<file path="src/rtl/fifo_stream_out.sv">
// Adapts a 1-cycle-latency synchronous FIFO read port to a valid/ready stream
// through a 2-entry skid buffer, with flush and a wrapping delivered-beat counter.
module fifo_stream_out #(
  parameter int DATA_WIDTH = 8,
  parameter int BEAT_CNT_W = 16
) (
  input  logic                  clk,
  input  logic                  rst,
  input  logic                  flush,
  input  logic                  fifo_empty,
  output logic                  fifo_rd_en,
  input  logic [DATA_WIDTH-1:0] fifo_dout,
  output logic                  m_valid,
  input  logic                  m_ready,
  output logic [DATA_WIDTH-1:0] m_data,
  output logic [1:0]            level,
  output logic [BEAT_CNT_W-1:0] beat_cnt
);

  localparam logic [BEAT_CNT_W-1:0] BEAT_ONE = {{(BEAT_CNT_W-1){1'b0}}, 1'b1};

  logic [DATA_WIDTH-1:0] head_r;
  logic [DATA_WIDTH-1:0] tail_r;
  logic [1:0]            level_r;
  logic                  inflight_r;
  logic                  valid_r;
  logic [BEAT_CNT_W-1:0] beat_r;

  logic                  pop_s;
  logic                  rd_en_s;
  logic [2:0]            occ_s;
  logic [1:0]            lvl_after_pop_s;
  logic [1:0]            level_s;
  logic [DATA_WIDTH-1:0] head_s;
  logic [DATA_WIDTH-1:0] tail_s;

  // Read issue: occupancy counts buffered words plus the one still in flight.
  always_comb begin
    pop_s   = valid_r && m_ready;
    occ_s   = {1'b0, level_r} + {2'b00, inflight_r};
    rd_en_s = 1'b0;
    if (rst || flush || fifo_empty) begin
      rd_en_s = 1'b0;
    end else if (occ_s < 3'd2) begin
      rd_en_s = 1'b1;
    end else if ((occ_s == 3'd2) && pop_s) begin
      rd_en_s = 1'b1;
    end else begin
      rd_en_s = 1'b0;
    end
  end

  // Buffer next state: pop shifts tail to head, then an arrival fills the next free slot.
  always_comb begin
    head_s          = head_r;
    tail_s          = tail_r;
    lvl_after_pop_s = level_r;
    if (pop_s) begin
      head_s          = tail_r;
      lvl_after_pop_s = level_r - 2'd1;
    end else begin
      head_s          = head_r;
      lvl_after_pop_s = level_r;
    end
    if (inflight_r) begin
      case (lvl_after_pop_s)
        2'd0:    head_s = fifo_dout;
        2'd1:    tail_s = fifo_dout;
        default: tail_s = tail_r;
      endcase
    end else begin
      tail_s = tail_r;
    end
    level_s = lvl_after_pop_s + {1'b0, inflight_r};
  end

  // State registers; reset outranks flush, and flush still counts a coinciding pop.
  always_ff @(posedge clk) begin
    if (rst) begin
      head_r     <= {DATA_WIDTH{1'b0}};
      tail_r     <= {DATA_WIDTH{1'b0}};
      level_r    <= 2'd0;
      inflight_r <= 1'b0;
      valid_r    <= 1'b0;
      beat_r     <= {BEAT_CNT_W{1'b0}};
    end else if (flush) begin
      head_r     <= head_r;
      tail_r     <= tail_r;
      level_r    <= 2'd0;
      inflight_r <= 1'b0;
      valid_r    <= 1'b0;
      beat_r     <= pop_s ? (beat_r + BEAT_ONE) : beat_r;
    end else begin
      head_r     <= head_s;
      tail_r     <= tail_s;
      level_r    <= level_s;
      inflight_r <= rd_en_s;
      valid_r    <= (level_s != 2'd0);
      beat_r     <= pop_s ? (beat_r + BEAT_ONE) : beat_r;
    end
  end

  assign fifo_rd_en = rd_en_s;
  assign m_valid    = valid_r;
  assign m_data     = head_r;
  assign level      = level_r;
  assign beat_cnt   = beat_r;

endmodule

</file>
<file path="config.mk">
export PLATFORM = asap7
export DESIGN_NAME = fifo_stream_out
export DESIGN_NICKNAME = d
export VERILOG_FILES = /design/src/rtl/fifo_stream_out.sv
export SDC_FILE = /design/constraint.sdc
export NUM_CORES = 1
export LEC_CHECK = 0
export BUFFER_PORTS_ARGS = -buffer_cell BUFx2_ASAP7_75t_R
export CAP_MARGIN = 20
export CORE_ASPECT_RATIO = 0.9
export CORE_MARGIN = 1
export CORE_UTILIZATION = 35
export CORNER = BC
export DETAILED_ROUTE_END_ITERATION = 7
export PLACE_DENSITY = 0.57
export SYNTH_ARGS = -nofsm -noshare
export SYNTH_HDL_FRONTEND = slang
export SYNTH_SLANG_ARGS = --single-unit
</file>
<file path="constraint.sdc">
# times in ps, capacitances in fF
create_clock -name clk -period 450 [get_ports clk]
set_input_delay 0 -clock clk [delete_from_list [all_inputs] [get_ports clk]]
set_output_delay 0 -clock clk [all_outputs]
set_load 2 [all_outputs]
</file>
* Yosys cells after proc, flatten, opt, wreduce, memory -nomap -nowiden
Index checks and enable logic that the tools add are counted.
Operators by class: $add $sub $neg 4, magnitude comparators 1, eq/ne operators 2, mux-type cells 7, bitwise operators 1, reduce and logical (&&, ||, !) cells 8
Operator list (number):
- $mux W8 | 3
- $add A16 B1 Y16 const B | 1
- $add A2 B1 Y3 | 1
- $eq A3 B2 Y1 const B | 1
- $lt A3 B2 Y1 const B | 1
- $mux W1 | 3
- $reduce_and A3 Y1 | 1
- $add A2 B1 Y2 | 1
- $eq A2 B1 Y1 const B | 1
- $logic_and A1 B1 Y1 | 2
- $logic_not A2 Y1 | 1
- $logic_or A1 B1 Y1 | 2
- $mux W2 | 1
- $reduce_bool A2 Y1 | 1
- $reduce_or A2 Y1 | 1
- $sub A2 B1 Y2 const B | 1
- $not A1 Y1 | 1
Storage, ports and cells: bits in registers 36

* Depth between registers and ports, before layout
Gate-level depths: netlist of run 1.
depth in word-level cells 6, mapped depth 6

* Least setup slack after synthesis of run 1
No wires, ideal clock.
kind flip-flop to flip-flop, from register beat_r[0], in the netlist beat_cnt[0], to register beat_r[13], in the netlist beat_cnt[13], setup time 14.9 ps, arrival 180.9 ps, data required time 435.1 ps, slack 254.2 ps, stages on the path, launching flop included 7, period minus slack after synthesis 195.8 ps, cell sequence DFFHQNx1 -> OR3x1 -> OR4x1 -> BUFx6f -> OR4x1 -> XNOR2x1 -> AND2x4
On the way: longest elaborated chain between the ends 1
Ends and longest elaborated chain:
- start, declared | line 27 | logic [BEAT_CNT_W-1:0] beat_r;
- start signal, assigned | line 85 | beat_r <= {BEAT_CNT_W{1'b0}};
- start signal, assigned | line 92 | beat_r <= pop_s ? (beat_r + BEAT_ONE) : beat_r;
- start signal, assigned | line 99 | beat_r <= pop_s ? (beat_r + BEAT_ONE) : beat_r;
- $add A16 B1 Y16 | line 92, 99
No other way between the ends. A chain may end at the register's enable or synchronous reset.

* Worst setup path after layout of run 1
from register beat_r[0], in the netlist beat_cnt[0], to register beat_r[9], in the netlist beat_cnt[9]
Same word-level chain as after synthesis.

==> results by stage, run 1 <==
Outcome:
- The run finished with clean final reports.

Floorplanning:
- In this run the horizontal extent of the chip is 10.95 um.
- The area inside the core boundary is 69.77 um2.
- For this design the top-level I/O count stands at about 40.
- The die footprint is 110.1 um2.
- For this configuration, the core starts out at a cell density of 36.18%.
- The number of placement rows is 29.
- The die extent in y is 10.06 um.

Placed design:
- In this run the tool buffered the top-level ports with 40 buffer cells.
- At the end of routability-driven placement, the weighted congestion stood at 0.4973.
- The post-detailed-placement half-perimeter wirelength is 312.8 um.
- The number of placed instances, taps included is 291.
- OpenSTA, run right after detailed placement, puts the worst setup slack at 239.8 ps.

Clocking:
- TritonCTS built the clock tree.
- CTS placed an instance of BUFx2 at the clock tree root.
- The clock tree synthesis step divided the H-tree into 2 levels.
- CTS saw 36 sinks.
- The post-cts hold buffer count is 26.
- The clock reaches the later pin of the worst-skew pair after approximately 37 ps.
- In this run, post-CTS repair resized a total of 0 instances.
- Buffers added to address setup during post-CTS repair amount to 0.
- The clock passes through at most 2 buffers.
- Buffers inserted during clock tree synthesis total 5.
- After clock tree synthesis, the clock-pin slew on the worst setup and hold paths is about 24 ps.

Synth:
- The synthesized netlist devotes 28.02% of its cell area to simple gates.
- The top-area cell type share of the netlist area is a little over 40%.
- The number of synthesis warnings is 1.
- The synthesized area is between 20 and 30 um2.
- The count of cell types in the netlist is 20.
- Counting every instance in the synthesized netlist gives between 200 and 250.
- Sequential cells were found to cover 41.59% of the synthesized design area.
- The biggest area contributor in the post-synthesis netlist is DFFHQNx1.
- Dividing the synthesized area by the synthesized cell count gives 0.1256 um2.
- The synthesized flop and latch total is 36.
- Summing the areas of all fa, ha and maj instances in the mapped netlist gives 0% of the synthesized area.
- After synthesis, the largest family of logic cells by area is simple AND/OR/NAND/NOR gates.
- Synthesis produced a netlist with a net count of roughly 210.
- The parity-gate share of the synthesized area counting xor and xnor cells is 5.893%.
- Ranked by total cell area, the synthesized netlist is headed by DFFHQNx1, OA211x2, NAND2x1.
- The post-synthesis compound-gate area fraction is between 15 and 20%.

Global route:
- The via count of the first global-routing pass was 1801.
- The overall track demand over capacity in global routing is 5.230%.
- The global route total overflow is 0.
- The pin count of the biggest net entering global routing is 33.
- The first-pass GRT wire length is 755 um.

Power:
- For this design the ratio of total power to cell area is 6728 mW/mm2.
- The net switching fraction of the power is between 20 and 25%.
- The peak ir drop on the vdd network is about 0.0019 V.
- Cell internal power was estimated by the tool at 0.1616 mW.
- Combinational cells account for 11.3% of the total power.
- Summed over all cells, the static leakage comes to 19.50 nW.
- Registers are responsible for 58.4% of the overall power.
- For this design the total switching power over the nets is 0.05175 mW.
- The clock network fraction of design power is between 30 and 40%.

Routing:
- After detailed routing, the number of remaining DRC violations is 0.
- The number of search-and-repair iterations in the first detailed-routing pass is 3.
- The number of antenna-violating nets in the routed design is 0.
- Wire segments on M3 add up to around 200 um in the final route.
- The highest metal layer with signal wires is M5.
- In this run, the number of DRC markers left after iteration 0 of detailed routing was 36.
- The final routed wire length divided by cell count is 1.382 um.
- The number of vias after detailed routing is 1864.
- The wire length after detailed routing is 449 um.
- Dividing the detail-routed via count by the number of cells gives 5.735.
- For this block, wires on M2 add up to just over 200 um.
- The M4 wirelength from detailed routing is approximately 30 um.

Timing:
- The final setup TNS is 0 ps.
- The slew of the pin with the lowest slew margin is 158.3 ps.
- The total of endpoints with negative setup slack in the final report is 0.
- The smallest clock period supported by the final layout is computed as ~210 ps.
- The final number of max-transition violations is 0.
- The ratio of final minimum period to clock period is 46.79%.
- The setup slack after layout is 239.4 ps.
- The worst setup skew after layout is 3.157 ps.
- For this run, the top clock speed supported by timing is 4.749 GHz.
- The number of hold violations in the final report is 0.
- Setup repair after global routing left no endpoint under its margin.
- The remaining max-slew budget at the tightest pin is 50.53%.

Layout:
- The filler cell count is 393.
- Of the cells placed in the final design, the portion with a size suffix greater than 1 is 44.19%.
- The net total in the final layout is 279.
- The final design utilization is 45.45%.
- The number of inserted diodes is 0.
- The layout overhead on the synthesized area is 25.65%.
- The finished layout holds ~330 standard cells, fillers aside.

Worst setup path:
- The sort of element at the end of the critical path is a flip-flop.
- The maximum fanout along the worst path is 13.
- The worst setup path is launched from a flip-flop.
- The worst setup path is of the flip-flop to flip-flop kind.
- For the worst setup path, the data required time is 480 ps.
- The signal arrival time at the worst endpoint is between 200 and 250 ps.

Flow run:
- The max-capacitance violation count is 0.

Worst hold path:
- The worst min-delay path class is input port to flip-flop.
cell type report:
type	instances	area (um2)	area share (%)
Multi-Input combinational cell	126	12.68	40.00
Tap cell	58	1.691	5.333
Sequential cell	36	10.50	33.10
Clock buffer	8	0.6269	1.977
Timing Repair Buffer	66	4.811	15.17
Inverter	31	1.400	4.414
final timing paths:
check                                start  cells past startpoint  slack (ps)                  endpoint
setup / recovery  beat_cnt[0]$_SDFFE_PP0P_                      5         239  beat_cnt[9]$_SDFFE_PP0P_
hold / removal                fifo_dout[7]                      4           6    tail_r[7]$_SDFFE_PP0P_
setup reg to reg  beat_cnt[0]$_SDFFE_PP0P_                      5         239  beat_cnt[9]$_SDFFE_PP0P_
hold reg to reg   beat_cnt[3]$_SDFFE_PP0P_                      2          48  beat_cnt[3]$_SDFFE_PP0P_
flip-flops by register name, summed over array words and instances, names as in the netlist:
register    flops
m_data          8
beat_cnt       16
m_valid         1
level           2
inflight_r      1
tail_r          8
stage by stage:
stage          instance area (um2)  hold slack [ps]  total power, mW
6_report                     31.71            6.217           0.2133
5_1_grt                      31.71            4.930           0.2186
4_1_cts                      31.71            4.631           0.2148
3_5_place_dp                 29.19            16.78           0.1488
3_3_place_gp                 29.19            16.26           0.1489
2_1_floorplan                25.24            4.416           0.1427
critical path, stage by stage (launching register included):
cell	delay (ps)
DFFHQNx1	48
OR3x1	30
OR4x1	55
OR3x1	33
XNOR2x2	22
AND2x2	14
power groups by stage:
stage / clock network (mW) / logic, mW / registers [mW]
after floorplan: 0 / 0.0137 / 0.129
after global placement: 0 / 0.0194 / 0.129
after detailed placement: 0 / 0.0193 / 0.130
after CTS: 0.0662 / 0.0242 / 0.125
after global routing: 0.0686 / 0.0253 / 0.125
final: 0.0647 / 0.0241 / 0.124
kinds of logic after synthesis:
group           Yosys count
compound gates           39
xor+xnor                  9
buf+inv                  39
flops                    36
simple gates             78
cell usage in the layout, fill, tap and decap left out:
| cell type | synthesis | layout |
|---|---|---|
| OAI21x1 | 3 | 3 |
| AND4x1 | 2 | 2 |
| OA21x2 | 3 | 3 |
| XNOR2x1 | 3 | 3 |
| NAND2x1 | 24 | 24 |
| INVx2 | 3 | 3 |
| AND2x2 | 8 | 8 |
| AND3x1 | 10 | 10 |
| NOR2x1 | 12 | 12 |
| INVx1 | 28 | 28 |
| OR4x1 | 7 | 7 |
| AO21x1 | 13 | 13 |
| DFFHQNx1 | 36 | 36 |
| BUFx4f | 0 | 1 |
| AND2x4 | 2 | 2 |
| OR3x1 | 11 | 11 |
| XNOR2x2 | 6 | 6 |
| OA211x2 | 20 | 20 |
| OR2x2 | 2 | 2 |
| BUFx2 | 7 | 73 |
synth_stat cells:
cell type and number:
AND2x2 8, AND2x4 2, AND3x1 10, AND4x1 2
AO21x1 13, BUFx2 7, BUFx6f 1, DFFHQNx1 36
INVx1 28, INVx2 3, NAND2x1 24, NOR2x1 12
OA211x2 20, OA21x2 3, OAI21x1 3, OR2x2 2
OR3x1 11, OR4x1 7, XNOR2x1 3, XNOR2x2 6
metal layers:
metal	GRT usage, %	vias up
M7	0	-
M6	0	0
M5	2.020	0
M4	2.050	26
M3	9.495	96
M2	12.05	955
M1	-	787
No activity file was read; power rests on OpenSTA's default activity.
==> run 2: changes to the inputs <==
==> constraint.sdc (replaced) <==
# times in ps, capacitances in fF
create_clock -name clk -period 205 [get_ports clk]
set_input_delay 0 -clock clk [delete_from_list [all_inputs] [get_ports clk]]
set_output_delay 0 -clock clk [all_outputs]
set_load 2 [all_outputs]
==> run 2 against run 1 <==
  * Via count grew 2.7%
  * Worst setup slack lost 230 ps
  * Global-route usage grew 0.27 points
  * Hold slack lost 1.8 ps
  * Cell count grew 2.5%
  * Sequential share of layout area shrank 0.95 points
  * Clock skew shrank 0.75 ps
  * Clock power grew to 2.6 times the previous value
  * Flip-flop and latch count is the same
  * Critical path type is now flip-flop to output pin
==> results by stage, run 2 (same netlist as run 1, synthesis figures left out) <==
Worst setup path:
- The kind of critical path is flip-flop to output pin.
- The dominant delay contributor by cell family on the critical path is flip-flops.
- STA classifies the critical path endpoint as an output pin.
- The critical path goes through INVx2 -> AND2x2 -> AO21x1 -> AO21x1 -> AND3x1 -> BUFx2.
- The most common cell type on the critical path is AO21x1.
- The worst setup path is launched from a flip-flop.
- On the worst path, the slowest cell contributes a delay of 51 ps.
- The data required time of the worst path is approximately 210 ps.
- The maximum fanout along the worst path is 6.
- The signal arrival time at the worst endpoint is 194 ps.
- Together, buffers and inverters on the worst path number 2.
- The critical path's slowest cell is DFFHQNx1.

Floorplanning:
- The floorplan die width is 10.95 um.
- The die footprint is between 100 and 150 um2.
- The initial utilization of the core area, before any placement, comes to 36.18%.
- The die extent in y is 10.06 um.
- The number of ports placed on the die boundary is 41.
- The number of placement rows is 29.
- The total area inside the core boundary comes to 69.77 um2.

Clocking:
- The number of setup buffers added after CTS is 0.
- The library cell used as clock root buffer is BUFx2.
- For this design, the sink count on the clock tree is 36.
- The clock reaches the later pin of the worst-skew pair after around 38 ps.
- Buffers inserted to repair hold after CTS numbered 26.
- The CTS tree is done.
- Clock-pin slew was measured on the worst setup and hold paths at 26 ps.
- The H-tree was split into 2 levels.
- TritonCTS created 5 clock buffers.
- The maximum count of clock buffers along a single path is 2.
- The count of cells resized by post-cts repair is 0.

Placed design:
- Summing all placed instances gives a cell area of 30.01 um2.
- The last weighted congestion value of the routability-driven placer is 0.5080.
- Detailed placement finished with a half-perimeter wire length of 318.2 um.
- The total of buffers placed on input and output ports is 40.

Power:
- The ratio of total power to cell area is 15130 mW/mm2.
- In this run, the combinational gates consume between 10% and 20% of the power.
- Overall power consumption after layout is estimated at 0.4938 mW.
- The analysis attributes to cell leakage a power of 21.08 nW.
- Net switching is 24.38% of the power.
- The sequential power share is 55.3%.
- The clock network fraction of design power is 33.7%.
- Internal power comes to 0.3734 mW.
- The peak ir drop on the vdd network is 0.003689 V.
- In this run the power spent charging and discharging nets is 0.1204 mW.

Layout:
- The share of cells above drive strength 1 is between 40% and 50%.
- From synthesis to final layout, the design area changed by 29.35%.
- After routing the design area is 32.64 um2.
- Leaving out fill and tap cells, the most frequent cell in the layout is BUFx2.
- At the end of the flow, the number of nets in the layout was 287.
- The flip-flop count of the largest register after layout is 16.
- The top cell types in the final layout, fill and taps aside, are BUFx2, DFFHQNx1, INVx1, NAND2x1, OA211x2.
- The number of inserted diodes is 0.

Timing:
- The achievable frequency is 5.165 GHz.
- The slew of the pin with the lowest slew margin is just under 70 ps.
- In the finished design, the share of the clock period the worst path needs comes to 94.45%.
- The remaining max-slew budget at the tightest pin is about four fifths.
- The worst hold slack is 4.370 ps.
- The worst path needs 193.6 ps of the cycle, external delays included.
- Setup repair after global routing left no endpoint under its margin.
- After routing, the total negative slack on setup checks comes to 0 ps.
- Setup violations remaining at the end of the flow were counted as 0.
- The final number of max-transition violations came to 0.
- The number of hold violations in the final report is 0.
- The clock arrives with 2.406 ps of skew.

Worst hold path:
- The worst min-delay path class is input port to flip-flop.

Routing:
- In this run, the number of DRC markers left after iteration 0 of detailed routing was 20.
- For this run, design rule violations remaining after detail routing come to 0.
- For this block, wires on M2 add up to approximately 200 um.
- Detailed routing inserted a total of 1915 vias.
- The final routed wire length divided by cell count is between 1 and 1.5 um.
- The mean number of vias per cell is 5.751.
- After detailed routing, the M3 layer carries 213 um of wire.
- The number of antenna-violating nets in the routed design is 0.
- Summed over all nets, wire length on M4 after detailed routing comes to 31 um.
- The number of search-and-repair iterations in the first detailed-routing pass is 3.
- The wire length after detailed routing is approximately 460 um.

Global route:
- The pin count of the biggest net entering global routing is 33.
- The global route total overflow is 0.
- The overall track demand over capacity in global routing is under 10%.
- The first-pass GRT wire length is 790 um.
- The via count of the first global-routing pass is between 1500 and 2000.

Outcome:
- The flow ran to the end, and the final reports show no timing, DRC or antenna violations.

Flow run:
- Across the run, the number of max-cap violations was 0.
[run 2: layout make-up]
| class | count | area (um2) |
|---|---|---|
| fillers | 388 | 37.12 |
| multi-input cells | 126 | 12.68 |
| flip-flops and latches | 36 | 10.50 |
| repair buffers | 74 | 5.628 |
| well taps | 58 | 1.691 |
| inverters | 31 | 1.400 |
| clock buffers | 7 | 0.6707 |
| clock inverters | 1 | 0.07290 |
[run 2: path summary, 6_finish.rpt]
check                                               from                  endpoint  slack [ps]  cells after the start
worst min-delay path                        fifo_dout[4]    tail_r[4]$_SDFFE_PP0P_           4                      4
worst max register to register  beat_cnt[1]$_SDFFE_PP0P_  beat_cnt[9]$_SDFFE_PP0P_          19                      6
worst min register to register  beat_cnt[3]$_SDFFE_PP0P_  beat_cnt[3]$_SDFFE_PP0P_          49                      2
worst max-delay path                  m_valid$_SDFF_PP0_                fifo_rd_en          11                      6
[run 2: worst register-to-register path, stage delays in order (launching register included)]
cell	delay (ps)
DFFHQNx1	43
OR3x1	29
OR4x1	30
BUFx6f	18
OR3x1	25
XNOR2x2	21
AND2x2	14
[run 2: power groups by stage]
stage / logic (mW) / clock network, mW / registers [mW]
2_1_floorplan: 0.0300 / 0 / 0.283
3_3_place_gp: 0.0443 / 0 / 0.284
3_5_place_dp: 0.0442 / 0 / 0.284
4_1_cts: 0.0549 / 0.169 / 0.273
5_1_grt: 0.0575 / 0.177 / 0.273
6_report: 0.0546 / 0.166 / 0.273
[run 2: through the flow]
stage	worst slack, ps	std cells	util [%]
detailed placement	15.99	299	43.01
finish	11.39	333	46.79
floorplan	9.153	201	-
global placement	17.48	299	43.01
CTS	10.02	333	46.79
global route	2.529	333	46.79
[run 2: metal layers]
metal | GRT usage (%) | share of wire (%) | up-vias
M2 | 12.32 | 42 | 993
M6 | 0 | 0 | 0
M7 | 0 | 0 | -
M5 | 2.292 | 4.8 | 0
M3 | 10.13 | 46 | 88
M4 | 2.194 | 6.7 | 31
M1 | - | - | 803
